File: config.mk
export PLATFORM = ihp-sg13g2
export DESIGN_NAME = centroid_wr_arbiter
export DESIGN_NICKNAME = d
export VERILOG_FILES = /design/src/rtl/kmeans_pkg.sv /design/src/rtl/centroid_wr_arbiter_rr_arbiter.sv /design/src/rtl/centroid_wr_arbiter.sv
export SDC_FILE = /design/constraint.sdc
export NUM_CORES = 1
export LEC_CHECK = 0
export BUFFER_PORTS_ARGS = -buffer_cell sg13g2_buf_2
export CORE_MARGIN = 22
export CORE_UTILIZATION = 55
export CTS_BUF_LIST = sg13g2_buf_2 sg13g2_buf_4 sg13g2_buf_8
export DETAILED_ROUTE_END_ITERATION = 7
export PLACE_DENSITY_LB_ADDON = 0.25
export SLEW_MARGIN = 20
export SYNTH_ARGS = -nofsm -noshare
export SYNTH_HDL_FRONTEND = slang
export SYNTH_HIERARCHICAL = 1
export SYNTH_SLANG_ARGS = --single-unit
export TNS_END_PERCENT = 10
File: constraint.sdc
create_clock -name clk -period 3.75 [get_ports clk]
set_input_delay 0.5625 -clock clk [delete_from_list [all_inputs] [get_ports clk]]
set_output_delay 0.5625 -clock clk [all_outputs]
set_load 0.005 [all_outputs]
File: src/rtl/kmeans_pkg.sv
// Shared k-means definitions: centroid word/index types and default sizes.
package kmeans_pkg;

  localparam int CENT_DATA_W  = 64;
  localparam int NUM_CENT_DEF = 8;
  localparam int NUM_REQ_DEF  = 4;
  localparam int CENT_IDX_W   = $clog2(NUM_CENT_DEF);

  typedef logic [CENT_DATA_W-1:0] cent_word_t;
  typedef logic [CENT_IDX_W-1:0]  cent_idx_t;

endpackage

File: src/rtl/centroid_wr_arbiter_rr_arbiter.sv
// Round-robin grant generator with its own rotating priority pointer.
// The grant is combinational from req/ptr; the pointer moves past the winner.
module rr_arbiter #(
  parameter int N  = 4,
  parameter int PW = $clog2(N)
) (
  input  logic          clk,
  input  logic          reset,
  input  logic          en,
  input  logic [N-1:0]  req,
  output logic [N-1:0]  gnt,
  output logic          gnt_any,
  output logic [PW-1:0] gnt_idx
);

  logic [PW-1:0] ptr_q, ptr_d;

  // Scan requesters starting at the pointer, wrapping modulo N; first hit wins.
  always_comb begin
    int            j;
    logic [PW-1:0] j_idx;
    gnt     = '0;
    gnt_any = 1'b0;
    gnt_idx = '0;
    j       = 0;
    j_idx   = '0;
    for (int k = 0; k < N; k++) begin
      j = int'(ptr_q) + k;
      if (j >= N) j = j - N;
      j_idx = PW'(j);
      if (en && !gnt_any && req[j_idx]) begin
        gnt[j_idx] = 1'b1;
        gnt_any    = 1'b1;
        gnt_idx    = j_idx;
      end
    end
  end

  // Next pointer: one past the winner (wrapping), otherwise hold.
  always_comb begin
    ptr_d = ptr_q;
    if (gnt_any) begin
      ptr_d = (gnt_idx == PW'(N - 1)) ? '0 : gnt_idx + PW'(1);
    end
  end

  // Pointer register.
  always_ff @(posedge clk) begin
    if (reset) ptr_q <= '0;
    else       ptr_q <= ptr_d;
  end

endmodule

File: src/rtl/centroid_wr_arbiter.sv
// Centroid register bank with a round-robin shared write port, one registered
// read port, bank-wide clear and a freeze input that blocks all grants.
// Optional macro CENT_ARB_STALL_CNT_EN adds a saturating stall_cnt output.
module centroid_wr_arbiter
  import kmeans_pkg::*;
#(
  parameter int NUM_REQ  = NUM_REQ_DEF,
  parameter int NUM_CENT = NUM_CENT_DEF,
  parameter int DATA_W   = CENT_DATA_W,
  parameter int IDX_W    = $clog2(NUM_CENT)
) (
  input  logic                      clk,
  input  logic                      reset,
  input  logic                      freeze,
  input  logic                      clear,
  input  logic [NUM_REQ-1:0]        req_valid,
  input  logic [NUM_REQ*IDX_W-1:0]  req_idx,
  input  logic [NUM_REQ*DATA_W-1:0] req_data,
  output logic [NUM_REQ-1:0]        req_ready,
  input  logic [IDX_W-1:0]          rd_idx,
  output logic [DATA_W-1:0]         rd_data,
`ifdef CENT_ARB_STALL_CNT_EN
  output logic [15:0]               stall_cnt,
`endif
  output logic                      wr_busy
);

  localparam int RPW = $clog2(NUM_REQ);

  logic [IDX_W-1:0]  idx_arr  [NUM_REQ];
  logic [DATA_W-1:0] data_arr [NUM_REQ];
  logic [DATA_W-1:0] bank_q   [NUM_CENT];
  logic [DATA_W-1:0] bank_d   [NUM_CENT];
  logic [DATA_W-1:0] rd_data_q, rd_data_d;
  logic [IDX_W-1:0]  wr_idx;
  logic [DATA_W-1:0] wr_data;
  logic [RPW-1:0]    gnt_idx;
  logic              gnt_any;
  logic              arb_en;
  logic              rd_in_range;

  // Unpack the per-requester index/data slices.
  for (genvar gi = 0; gi < NUM_REQ; gi++) begin : g_unpack
    assign idx_arr[gi]  = req_idx[gi*IDX_W +: IDX_W];
    assign data_arr[gi] = req_data[gi*DATA_W +: DATA_W];
  end

  // Clear and freeze both withhold grants, so a clear never drops a write.
  assign arb_en = !reset && !freeze && !clear;

  rr_arbiter #(.N(NUM_REQ), .PW(RPW)) u_arb (
    .clk     (clk),
    .reset   (reset),
    .en      (arb_en),
    .req     (req_valid),
    .gnt     (req_ready),
    .gnt_any (gnt_any),
    .gnt_idx (gnt_idx)
  );

  assign wr_busy = gnt_any;
  assign wr_idx  = idx_arr[gnt_idx];
  assign wr_data = data_arr[gnt_idx];

  // Per-entry next state; an out-of-range write index matches no entry and is dropped.
  for (genvar gi = 0; gi < NUM_CENT; gi++) begin : g_bank
    assign bank_d[gi] = clear ? '0 :
                        ((gnt_any && wr_idx == IDX_W'(gi)) ? wr_data : bank_q[gi]);

    // Bank entry register.
    always_ff @(posedge clk) begin
      if (reset) bank_q[gi] <= '0;
      else       bank_q[gi] <= bank_d[gi];
    end
  end

  assign rd_in_range = ({1'b0, rd_idx} < (IDX_W+1)'(NUM_CENT));

  // Read mux samples the pre-update bank, giving old-value-on-collision semantics.
  always_comb begin
    rd_data_d = '0;
    if (rd_in_range) rd_data_d = bank_q[rd_idx];
  end

  // Registered read data.
  always_ff @(posedge clk) begin
    if (reset) rd_data_q <= '0;
    else       rd_data_q <= rd_data_d;
  end

  assign rd_data = rd_data_q;

`ifdef CENT_ARB_STALL_CNT_EN
  logic [15:0] stall_cnt_q, stall_cnt_d;
  logic        stall_hit;

  // A cycle stalls when someone waits with no grant, or when losers are queued.
  assign stall_hit = ((|req_valid) && !gnt_any) || ($countones(req_valid) > 1);

  // Saturating stall counter, zeroed by clear.
  always_comb begin
    stall_cnt_d = stall_cnt_q;
    if (clear)                                   stall_cnt_d = '0;
    else if (stall_hit && stall_cnt_q != 16'hFFFF) stall_cnt_d = stall_cnt_q + 16'd1;
  end

  // Stall counter register.
  always_ff @(posedge clk) begin
    if (reset) stall_cnt_q <= '0;
    else       stall_cnt_q <= stall_cnt_d;
  end

  assign stall_cnt = stall_cnt_q;
`endif

endmodule
==> results of run 1 <==
==> layer usage <==
metal   wire length, microns  share of wire [%]
Metal3                 52670                 44
Metal5                    63              0.052
Metal2                 64940                 54
Metal4                  2780                2.3
==> cell type report <==
type / count / share of cell area [%]
Tie cell: 578 / 6.393
Sequential cell: 578 / 43.16
Clock inverter: 1 / 0.02765
Timing Repair Buffer: 733 / 9.554
Multi-Input combinational cell: 1635 / 37.31
Clock buffer: 97 / 3.487
Inverter: 9 / 0.07466
==> cells in the mapped netlist <==
library cell | count | area (sq um)
sg13g2_nor2b_2 | 2 | 25.40
sg13g2_and2_2 | 1 | 10.89
sg13g2_buf_16 | 27 | 1225
sg13g2_buf_8 | 90 | 2123
sg13g2_inv_1 | 9 | 48.99
sg13g2_nand2b_1 | 81 | 734.8
sg13g2_nor2_1 | 134 | 972.5
sg13g2_mux4_1 | 196 | 7468
sg13g2_buf_2 | 41 | 372.0
sg13g2_a22oi_1 | 4 | 43.39
sg13g2_nand3b_1 | 1 | 12.70
sg13g2_nand2b_2 | 50 | 725.8
sg13g2_a221oi_1 | 4 | 58.06
sg13g2_o21ai_1 | 14 | 127.0
sg13g2_or2_1 | 5 | 45.36
sg13g2_buf_1 | 40 | 290.3
sg13g2_nor4_1 | 1 | 10.89
sg13g2_dfrbpq_1 | 578 | 28320
sg13g2_mux2_1 | 3 | 54.43
sg13g2_and2_1 | 6 | 54.43
sg13g2_nor3_2 | 240 | 3919
sg13g2_nand2_1 | 82 | 595.1
sg13g2_nand2_2 | 54 | 587.9
sg13g2_and3_1 | 1 | 12.70
sg13g2_nor2b_1 | 6 | 54.43
sg13g2_nor3_1 | 18 | 163.3
sg13g2_a21oi_1 | 69 | 626.0
sg13g2_tiehi | 2 | 14.52
sg13g2_nand4_1 | 1 | 10.89
sg13g2_nor2_2 | 131 | 1426
sg13g2_buf_4 | 45 | 653.2
sg13g2_nand3_1 | 6 | 54.43
sg13g2_or4_1 | 1 | 14.52
sg13g2_a21o_1 | 516 | 6554
sg13g2_a21oi_2 | 8 | 116.1
==> power by group through the flow <==
stage / Combinational [mW] / Sequential [mW] / Clock [mW]
after floorplan: 1.03 / 8.49 / 0
after global placement: 1.31 / 8.49 / 0
after detailed placement: 1.32 / 8.50 / 0
after CTS: 1.33 / 8.41 / 3.51
after global routing: 1.44 / 8.40 / 3.72
final: 1.34 / 8.41 / 3.49
==> registers in the layout (all words and copies together), names as in the netlist <==
name         flops
bank_q         512
rd_data         64
u_arb/ptr_q      2
==> cell families (layout without fill, tap and decap cells) <==
| logic type | Yosys count | in the layout | synth area share (%) |
|---|---|---|---|
| compound gates | 615 | 615 | 13.08 |
| buf+inv | 252 | 840 | 8.192 |
| flops | 578 | 578 | 49.23 |
| mux | 199 | 199 | 13.08 |
| other cells | 2 | 578 | 0.02524 |
| simple gates | 821 | 821 | 16.40 |
==> critical path, delay by kind of cell <==
kind                   cells  cell delay, ns
AOI/OAI and AO/OA          4            0.57
buffers and inverters      6            1.51
muxes                      1            0.34
and+or+nand+nor            5            0.71
==> metrics by stage <==
step                util [%]  area [sq um]  setup TNS (ns)  hold WS [ns]  total power [mW]
floorplan                  -         61700               0        0.2908             9.523
global placement       60.99         63310               0        0.2974             9.798
detailed placement     60.99         63310         -0.9470        0.3012             9.819
CTS                    63.21         65610               0        0.2779             13.24
global route           63.21         65610               0        0.2728             13.56
finish                 63.21         65610               0        0.3066             13.24
==> worst max-delay path by stage <==
stage	start	endpoint	slack (ns)	depth (start not counted)
4_1_cts	reset	bank_q[2][40]$_SDFFCE_PN0P_	0.39	16
3_5_place_dp	reset	bank_q[3][29]$_SDFFCE_PN0P_	-0.04	16
6_report	reset	bank_q[2][40]$_SDFFCE_PN0P_	0.32	16
3_3_place_gp	reset	bank_q[7][29]$_SDFFCE_PN0P_	0.0009	16
5_1_grt	reset	bank_q[2][40]$_SDFFCE_PN0P_	0.14	16
2_1_floorplan	reset	bank_q[0][10]$_SDFFCE_PN0P_	0.98	19
==> flow_summary_export.csv, run 1 <==
group,metric,value,unit
yosys,sequential_element_share_of_the_synthesized_area,49.23,%
power_and_ir_drop,peakVddDrop,3.533,mV
power_and_ir_drop,internal-power,10.85,mW
finish,antenna-diode-count,0,
place,post-place-ws,-0.04317,ns
die,placementRows,85,
sta,skew,0.01217,ns
global_routing,all_layer_global_routing_usage,11.38,%
finish,multiInputGateArea,24480,sq um
power_and_ir_drop,share_clk_of_total_power,26.4,%
critical_path,worst-r2r-setup-slack,0.53,ns
sta,max_clock_freq,291.4,MHz
clocking,h-tree-depth,4,
critical_path,startpoint_class_of_the_critical_path,"input pin",
finish,syn_to_final_growth,14.07,%
status,status,"complete, but fails checks",
hold_path,timing.hold.worst_path_depth,1,
hold_path,timing.hold.worst.class,"flip-flop to flip-flop",
power_and_ir_drop,seq_power_share,63.5,%
yosys,syn-instance-count,2467,
critical_path,worst_path_max_delay_cell,"sg13g2_buf_1",
critical_path,timing.setup.critical_path_class,"input pin to flip-flop",
finish,mostFrequentLayoutCells,"578 x sg13g2_dfrbpq_1, 578 x sg13g2_tiehi, 516 x sg13g2_a21o_1, 400 x sg13g2_buf_2, 311 x sg13g2_buf_1",
sta,setup_viol,0,
finish,finalNetCount,3904,
power_and_ir_drop,p_comb_share,10.1,%
power_and_ir_drop,netSwitchingPower,2.384,mW
place,dp_hpwl,96.09,mm
global_routing,grt.busiest_layer,"Metal2",
sta,hold_violation_total_from_the_final_report,0,
run,max-cap-violations,0,
sta,final.setup.worst_slack,0.3182,ns
clocking,worst_setup_hold_path_clk_slew,0.03,ns
hold_path,timing.hold.worst.start,"bank_q[1][26]$_SDFFCE_PN0P_",
routing,drt_first_iter_violations,1041,
routing,vias,22200,
sta,timing.final.crit_period,3.432,ns
power_and_ir_drop,p_per_area,201.8,nW/um^2
die,number_of_i_o_pins,348,
place,dp_cells,3533,
yosys,synth_cell_type_count,35,
critical_path,cp_cell_sequence,"buf_2 > or2_1 > nor2_1 > buf_1 > o21ai_1 > o21ai_1 > nand2_1 > a21oi_1 > buf_2 > buf_2 > buf_1 > buf_1 > mux4_1 > nand2b_2 > nor3_2 > a21o_1",
critical_path,worst_r2r_endpoint,"bank_q[2][40]$_SDFFCE_PN0P_",
global_routing,groute.layer.metal4.usage,0.2739,%
routing,ant_nets,0,
place,io_buffers,347,
critical_path,worstReg2RegStart,"u_arb/ptr_q[1]$_SDFFE_PP0P_",
yosys,ys.warnings.count,4,
die,core_area,103800,sq um
finish,n_fill_cell,4959,
die,n_tap_cell,0,
clocking,postCtsHoldBufs,0,
critical_path,arr_time_crit_path,3.69,ns
clocking,cts_resized,0,
clocking,clkLatencyLatePin,0.38,ns
critical_path,worstRegToRegCells,14,
clocking,cts.repair_timing.setup_buffer_count,0,
die,die-height,367.4,microns
die,fp.dieArea,135000,sq um
sta,slew_headroom,76.34,%
global_routing,grt_util_metal2,28.22,%
yosys,synth_area_per_cell,23.32,sq um
global_routing,first_global_vias,23820,
global_routing,grt_max_degree,17,
routing,wl,120.5,mm
yosys,syn_area,57520,sq um
critical_path,required,4.01,ns
critical_path,cp_slowest_stage_delay,0.38,ns
global_routing,first_pass_grt_wire_length,180.7,mm
critical_path,critPathMaxFanout,8,
finish,post_layout_nonfiller_instances,3631,
finish,post_route_cells_drive_above_1_share,27.71,%
global_routing,grt_overflow_total,0,
place,globalplace.congestion,0.6158,
yosys,ys_seq_elements,578,
power_and_ir_drop,switching_share_of_power,18.01,%
routing,drc_errors,0,
global_routing,groute.layer.metal3.usage,18.07,%
sta,finalMaxSlewViolations,0,
routing,vias_per_cell,6.115,
clocking,root_buffer,"sg13g2_buf_8",
power_and_ir_drop,power_leakage,2759,nW
clocking,tritoncts.num_buffers,90,
sta,grt_setup_unrepaired,"false",
finish,sequential_cell_area,28320,sq um
clocking,clock_sinks,578,
status,violations_in_the_final_reports,"max-fanout violations",
clocking,tritoncts_clock_tree,"done",
sta,max_fanout_violation_count,1,
clocking,cts-root-to-sink-buffers,3,
global_routing,grt_antenna_before_repair,0,
hold_path,hold_path_end,"bank_q[1][26]$_SDFFCE_PN0P_",
sta,layout_worst_path_cycle_share,91.51,%
critical_path,endpoint_kind,"flip-flop",
sta,timing_worst_slew_pin_value,0.5932,ns
die,floorplan.die.width,367.4,microns
routing,routed_wire_length_per_instance,33.17,microns
routing,drt_pass1_iterations,5,
die,initial_utilization,55.42,%
Note: power is estimated with default switching activity, not from simulation.
==> run 2: changes to the inputs <==
==> constraint.sdc (replaced) <==
create_clock -name clk -period 3.75 [get_ports clk]
set_input_delay 0.75 -clock clk [delete_from_list [all_inputs] [get_ports clk]]
set_output_delay 0.75 -clock clk [all_outputs]
set_load 0.005 [all_outputs]
==> run 2 against run 1 <==
The flow still finishes with violations (max-fanout violations). First-iteration DRC count fell by 2.3%. Highest routed layer unchanged. Clock power about the same. Combinational power barely moved. Via count shrank 0.65%. Worst hold slack improved by 0.0024 ns. Critical path type unchanged. Non-clock buffer count decreased by 7. Critical path depth grew 1. Fmax fell by 1.1%. Utilization up 0.18 points. Total power barely moved. Clock-buffer cell count unchanged. Sequential power is essentially flat.
==> flow_summary_export.csv, run 2 (synthesis results as in run 1) <==
group,metric,value,unit
power_and_ir_drop,power_leakage,2764,nW
global_routing,grt_antenna_before_repair,0,
status,violations_in_the_final_reports,"max-fanout violations",
routing,drt_first_iter_violations,1017,
routing,wl,120.6,mm
place,globalplace.congestion,0.6174,
clocking,tritoncts.num_buffers,90,
sta,layout_worst_path_cycle_share,92.57,%
clocking,cts_resized,0,
die,fp.dieArea,135000,sq um
global_routing,grt_max_degree,17,
routing,vias,22060,
place,post-place-ws,-0.09479,ns
clocking,cts-root-to-sink-buffers,3,
die,core_area,103800,sq um
routing,topRoutingLayerUsed,"Metal5",
routing,vias_per_cell,6.084,
run,max-cap-violations,0,
global_routing,first_global_vias,23540,
sta,setup_viol,0,
power_and_ir_drop,totalPowerFinal,13.24,mW
critical_path,required,4.02,ns
clocking,clkLatencyLatePin,0.38,ns
clocking,cts.repair_timing.setup_buffer_count,0,
routing,route.metal3.wl,52.29,mm
sta,timing.final.crit_period,3.471,ns
clocking,h-tree-depth,4,
finish,finalNetCount,3897,
critical_path,startpoint_class_of_the_critical_path,"input pin",
finish,registers.top_by_ff_count,"bank_q",
sta,grt_setup_unrepaired,"false",
sta,hold_violation_total_from_the_final_report,0,
sta,max_fanout_violation_count,1,
sta,max_clock_freq,288.1,MHz
clocking,postCtsHoldBufs,0,
clocking,tritoncts_clock_tree,"done",
finish,antenna-diode-count,0,
finish,syn_to_final_growth,14.40,%
place,io_buffers,347,
status,status,"complete, but fails checks",
hold_path,timing.hold.worst.class,"flip-flop to flip-flop",
die,placementRows,85,
routing,drc_errors,0,
finish,largest_register_ffs,512,
die,floorplan.die.width,367.4,microns
clocking,worst_setup_hold_path_clk_slew,0.03,ns
finish,mostFrequentLayoutCells,"578 x sg13g2_dfrbpq_1, 578 x sg13g2_tiehi, 516 x sg13g2_a21o_1, 419 x sg13g2_buf_2, 272 x sg13g2_buf_1",
clocking,root_buffer,"sg13g2_buf_8",
routing,dr_wl_metal4,2.410,mm
sta,setup_tns,0,ns
finish,final_core_utilization,63.40,%
critical_path,endpoint_kind,"flip-flop",
die,number_of_i_o_pins,348,
critical_path,arr_time_crit_path,3.74,ns
clocking,clock_sinks,578,
global_routing,all_layer_global_routing_usage,11.35,%
sta,slew_headroom,81.89,%
die,die-height,367.4,microns
sta,skew,0.009845,ns
finish,post_route_cells_drive_above_1_share,28.63,%
global_routing,first_pass_grt_wire_length,180.3,mm
routing,routed_wire_length_per_instance,33.27,microns
place,dp_hpwl,95.24,mm
sta,finalMaxSlewViolations,0,
power_and_ir_drop,p_per_area,201.3,nW/um^2
finish,postLayoutCellArea,65800,sq um
die,n_tap_cell,0,
critical_path,timing.setup.critical_path_class,"input pin to flip-flop",
sta,timing_worst_slew_pin_value,0.4541,ns
critical_path,critPathMaxFanout,8,
routing,ant_nets,0,
routing,wl_metal2,65.87,mm
sta,final.setup.worst_slack,0.2786,ns
routing,drt_pass1_iterations,5,
place,postPlaceCellArea,63490,sq um
die,initial_utilization,55.42,%
global_routing,grt_overflow_total,0,
power_and_ir_drop,peakVddDrop,6.369,mV
[run 2: cell types whose count changed in the layout (fill, tap and decap cells not counted)]
| cell | change |
|---|---|
| sg13g2_buf_1 | -39 |
| sg13g2_buf_2 | +19 |
| sg13g2_buf_8 | +12 |
| sg13g2_inv_1 | +2 |
| sg13g2_buf_4 | +1 |
| sg13g2_inv_4 | +1 |
| sg13g2_inv_8 | -1 |
[run 2: metal layers]
layer,track usage [%],vias to the layer above
Metal3,17.91,385
Metal4,0.06847,4
Metal1,-,11250
Metal5,0,-
Metal2,28.49,10420
[run 2: final timing paths]
kind | slack [ns] | cells past startpoint | start | endpoint
hold reg to reg | 0.31 | 1 | bank_q[0][63]$_SDFFCE_PN0P_ | bank_q[0][63]$_SDFFCE_PN0P_
hold / removal | 0.31 | 1 | bank_q[0][63]$_SDFFCE_PN0P_ | bank_q[0][63]$_SDFFCE_PN0P_
setup reg to reg | 0.68 | 15 | u_arb/ptr_q[1]$_SDFFE_PP0P_ | bank_q[6][12]$_SDFFCE_PN0P_
setup / recovery | 0.28 | 17 | reset | bank_q[6][12]$_SDFFCE_PN0P_
[run 2: critical path: stages]
cell	delay, ns
sg13g2_buf_2	0.08
sg13g2_or2_1	0.15
sg13g2_nor2_1	0.22
sg13g2_buf_1	0.16
sg13g2_buf_1	0.16
sg13g2_nand2_1	0.11
sg13g2_nor2_1	0.13
sg13g2_a21oi_1	0.14
sg13g2_buf_2	0.19
sg13g2_mux4_1	0.40
sg13g2_nand4_1	0.44
sg13g2_buf_8	0.22
sg13g2_buf_8	0.09
sg13g2_buf_1	0.17
sg13g2_buf_2	0.17
sg13g2_nor2_1	0.07
sg13g2_a21o_1	0.09
[run 2: final cells by class]
type | instances | area, sq um
timing repair buffer | 726 | 6456
multi-input combinational | 1635 | 24480
inverter | 9 | 48.99
tie | 578 | 4195
clock buffer | 97 | 2288
fill | 4927 | 37990
clock inverter | 3 | 21.77
sequential | 578 | 28320
[run 2: power by group]
| part | switching, mW | internal [mW] | total [mW] |
|---|---|---|---|
| combinational | 0.788 | 0.562 | 1.35 |
| sequential | 0.0145 | 8.39 | 8.41 |
| clock | 1.58 | 1.91 | 3.48 |
| total | 2.38 | 10.9 | 13.2 |
[run 2: per-stage QoR]
step                hold WS (ns)  std cells
floorplan                 0.2908       3043
global placement          0.2972       3523
detailed placement        0.3012       3526
CTS                       0.3100       3626
global route              0.3148       3626
finish                    0.3090       3626
==> run 3: changes to the inputs <==
- ABC_AREA: default -> 1
- CORE_MARGIN: 22 -> 24
- RECOVER_POWER: default -> 50
==> run 3 against run 2 <==
The run still ends with max-fanout violations unresolved. Clock-buffer cell count did not move. Clock power barely moved. Cell count up 41%. Utilization is 0.92 points lower.
==> flow_summary_export.csv, run 3 <==
group,metric,value,unit
sta,timing.final.crit_period,3.476,ns
clocking,h-tree-depth,4,
clocking,clkLatencyLatePin,0.39,ns
place,postPlaceCellArea,66640,sq um
finish,finalNetCount,5375,
clocking,root_buffer,"sg13g2_buf_8",
yosys,ys_top_cells_by_area,"sg13g2_dfrbpq_1 46%, sg13g2_nand4_1 9.1%, sg13g2_nand2_1 8.2%",
clocking,cts-root-to-sink-buffers,3,
power_and_ir_drop,seq_power_share,61.0,%
place,dp_hpwl,113.1,mm
clocking,postCtsHoldBufs,0,
hold_path,timing.hold.worst.class,"flip-flop to flip-flop",
status,violations_in_the_final_reports,"max-fanout violations",
finish,mostFrequentLayoutCells,"723 x sg13g2_nand2_1, 632 x sg13g2_buf_1, 578 x sg13g2_dfrbpq_1, 578 x sg13g2_tiehi, 515 x sg13g2_nand4_1",
die,die-height,382.3,microns
yosys,synth_top_area_cell,"sg13g2_dfrbpq_1",
routing,routed_wire_length_per_instance,28.17,microns
place,globalplace.congestion,0.6336,
sta,slew_headroom,70.04,%
yosys,ys_seq_elements,578,
run,max-cap-violations,0,
finish,post_route_cells_drive_above_1_share,15.44,%
yosys,ys.warnings.count,4,
clocking,tritoncts_clock_tree,"done",
yosys,compound_cell_area_share_of_the_yosys_netlist,11.62,%
critical_path,cp_slowest_stage_delay,0.53,ns
routing,vias_per_cell,5.950,
yosys,syn-instance-count,3922,
power_and_ir_drop,switching_share_of_power,22.23,%
die,number_of_i_o_pins,348,
global_routing,all_layer_global_routing_usage,12.50,%
yosys,synth_comb_area_leader,"simple AND/OR/NAND/NOR gates",
routing,vias,30370,
place,dp_cells,5004,
power_and_ir_drop,power_leakage,2867,nW
yosys,synth_simple_gate_area_share,27.62,%
status,status,"complete, but fails checks",
global_routing,first_global_vias,30290,
finish,n_fill_cell,5951,
yosys,synth_cell_type_count,29,
clocking,tritoncts.num_buffers,90,
power_and_ir_drop,share_clk_of_total_power,24.9,%
die,floorplan.die.width,382.3,microns
finish,syn_to_final_growth,11.67,%
routing,wl,143.8,mm
power_and_ir_drop,peakVddDrop,10.62,mV
die,initial_utilization,55.95,%
critical_path,startpoint_class_of_the_critical_path,"input pin",
critical_path,worst-r2r-setup-slack,0.44,ns
yosys,synth_area_per_cell,15.67,sq um
clocking,worst_setup_hold_path_clk_slew,0.03,ns
global_routing,first_pass_grt_wire_length,216.2,mm
critical_path,timing.critical_path.mode_cell,"sg13g2_nand2_1",
sta,final.setup.worst_slack,0.2744,ns
finish,final_core_utilization,62.48,%
yosys,yosys_most_used_dff,"sg13g2_dfrbpq_1",
power_and_ir_drop,netSwitchingPower,3.124,mW
critical_path,critPathMaxFanout,8,
sta,setup_tns,0,ns
sta,timing_worst_slew_pin_value,0.7511,ns
die,fp.dieArea,146100,sq um
routing,drt_pass1_iterations,5,
die,n_tap_cell,0,
routing,ant_nets,0,
sta,hold_violation_total_from_the_final_report,0,
critical_path,endpoint_kind,"flip-flop",
critical_path,worstRegToRegCells,22,
critical_path,required,4.01,ns
sta,finalMaxSlewViolations,0,
die,placementRows,87,
finish,registers.top_by_ff_count,"bank_q",
sta,finalHoldWorstSlack,0.2895,ns
critical_path,worst_path_max_delay_cell,"sg13g2_nor2_1",
yosys,synth_top_cells_by_count,"697 x sg13g2_nand2_1, 578 x sg13g2_dfrbpq_1, 515 x sg13g2_nand4_1",
yosys,synthXorXnorAreaFrac,0.02362,%
clocking,cts.repair_timing.setup_buffer_count,0,
finish,antenna-diode-count,0,
yosys,synthDominantCellAreaShare,46.07,%
finish,layout.cells.most_common,"sg13g2_nand2_1",
sta,layout_worst_path_cycle_share,92.68,%
critical_path,cp_cell_sequence,"buf_1 > inv_1 > nand2_1 > nor2_1 > nand2_1 > a21oi_1 > nor2_1 > nand2_1 > nor2_1 > nor3_1 > nand2_1 > inv_8 > buf_1 > nand2_1 > nor2b_1 > nor2_1 > nand2_1 > nor2_1 > nor2_1 > buf_8 > buf_2 > nand2_1 > nand2_1",
finish,multiInputGateArea,25150,sq um
place,post-place-ws,0.01343,ns
hold_path,timing.hold.worst_path_depth,2,
finish,sequential_cell_area,28320,sq um
routing,drc_errors,0,
yosys,sequential_element_share_of_the_synthesized_area,46.07,%
yosys,synth.mux.area_fraction,1.889,%
clocking,clock_sinks,578,
sta,skew,0.01338,ns
power_and_ir_drop,p_per_area,204.7,nW/um^2
global_routing,grt_antenna_before_repair,0,
power_and_ir_drop,internal-power,10.93,mW
yosys,most_used_standard_cell_by_instance_count_after_synthesis,"sg13g2_nand2_1",
sta,max_clock_freq,287.7,MHz
finish,post_layout_nonfiller_instances,5104,
critical_path,arr_time_crit_path,3.74,ns
sta,grt_setup_unrepaired,"false",
power_and_ir_drop,totalPowerFinal,14.05,mW
global_routing,grt_max_degree,17,
critical_path,timing.setup.critical_path_class,"input pin to flip-flop",
place,io_buffers,347,
yosys,syn_area,61460,sq um
clocking,cts_resized,0,
routing,drt_first_iter_violations,1950,
die,core_area,109900,sq um
sta,setup_viol,0,
finish,postLayoutCellArea,68640,sq um
global_routing,grt_overflow_total,0,
power_and_ir_drop,p_comb_share,14.1,%
finish,largest_register_ffs,512,
sta,max_fanout_violation_count,1,
run 3: kinds of logic (layout without fill, tap and decap cells):
group	count (synthesis)	count (layout)
flops	578	578
simple gates	1852	1852
buf+inv	651	1257
other cells	2	578
mux	64	64
compound gates	774	774
xor+xnor	1	1
run 3: final timing paths:
kind                                                  start                     endpoint
worst max-delay path                                  reset  bank_q[7][57]$_SDFFCE_PN0P_
worst min-delay path            bank_q[5][28]$_SDFFCE_PN0P_  bank_q[5][28]$_SDFFCE_PN0P_
worst max register to register  u_arb/ptr_q[0]$_SDFFE_PP0P_  bank_q[7][57]$_SDFFCE_PN0P_
worst min register to register  bank_q[5][28]$_SDFFCE_PN0P_  bank_q[5][28]$_SDFFCE_PN0P_
run 3: routing by layer:
metal | part of all wire, % | GRT usage (%) | vias to the layer above | routed length [microns]
Metal2 | 48 | 29.05 | 13930 | 69620
Metal1 | - | - | 15560 | -
Metal4 | 3.9 | 0.1709 | 12 | 5661
Metal3 | 48 | 21.46 | 873 | 68370
Metal5 | 0.078 | 0 | - | 112
run 3: area by class of cell:
| class | count | area share, % |
|---|---|---|
| flip-flops and latches | 578 | 41.25 |
| multi-input cells | 2691 | 36.64 |
| repair buffers | 946 | 10.91 |
| tie cells | 578 | 6.112 |
| clock buffers | 97 | 3.333 |
| inverters | 211 | 1.721 |
| clock inverters | 3 | 0.03172 |
run 3: worst max-delay path: cells and delay by family:
kind | cells | cell delay [ns]
buffers and inverters | 6 | 0.87
AO/OA/AOI/OAI | 1 | 0.13
AND/OR/NAND/NOR | 16 | 2.00
run 3: power groups by stage:
stage	clock [mW]	sequential (mW)	combinational [mW]
2_1_floorplan	0	8.65	1.56
3_3_place_gp	0	8.65	1.94
3_5_place_dp	0	8.66	1.96
4_1_cts	3.52	8.57	1.97
5_1_grt	3.73	8.57	2.19
6_report	3.50	8.57	1.98
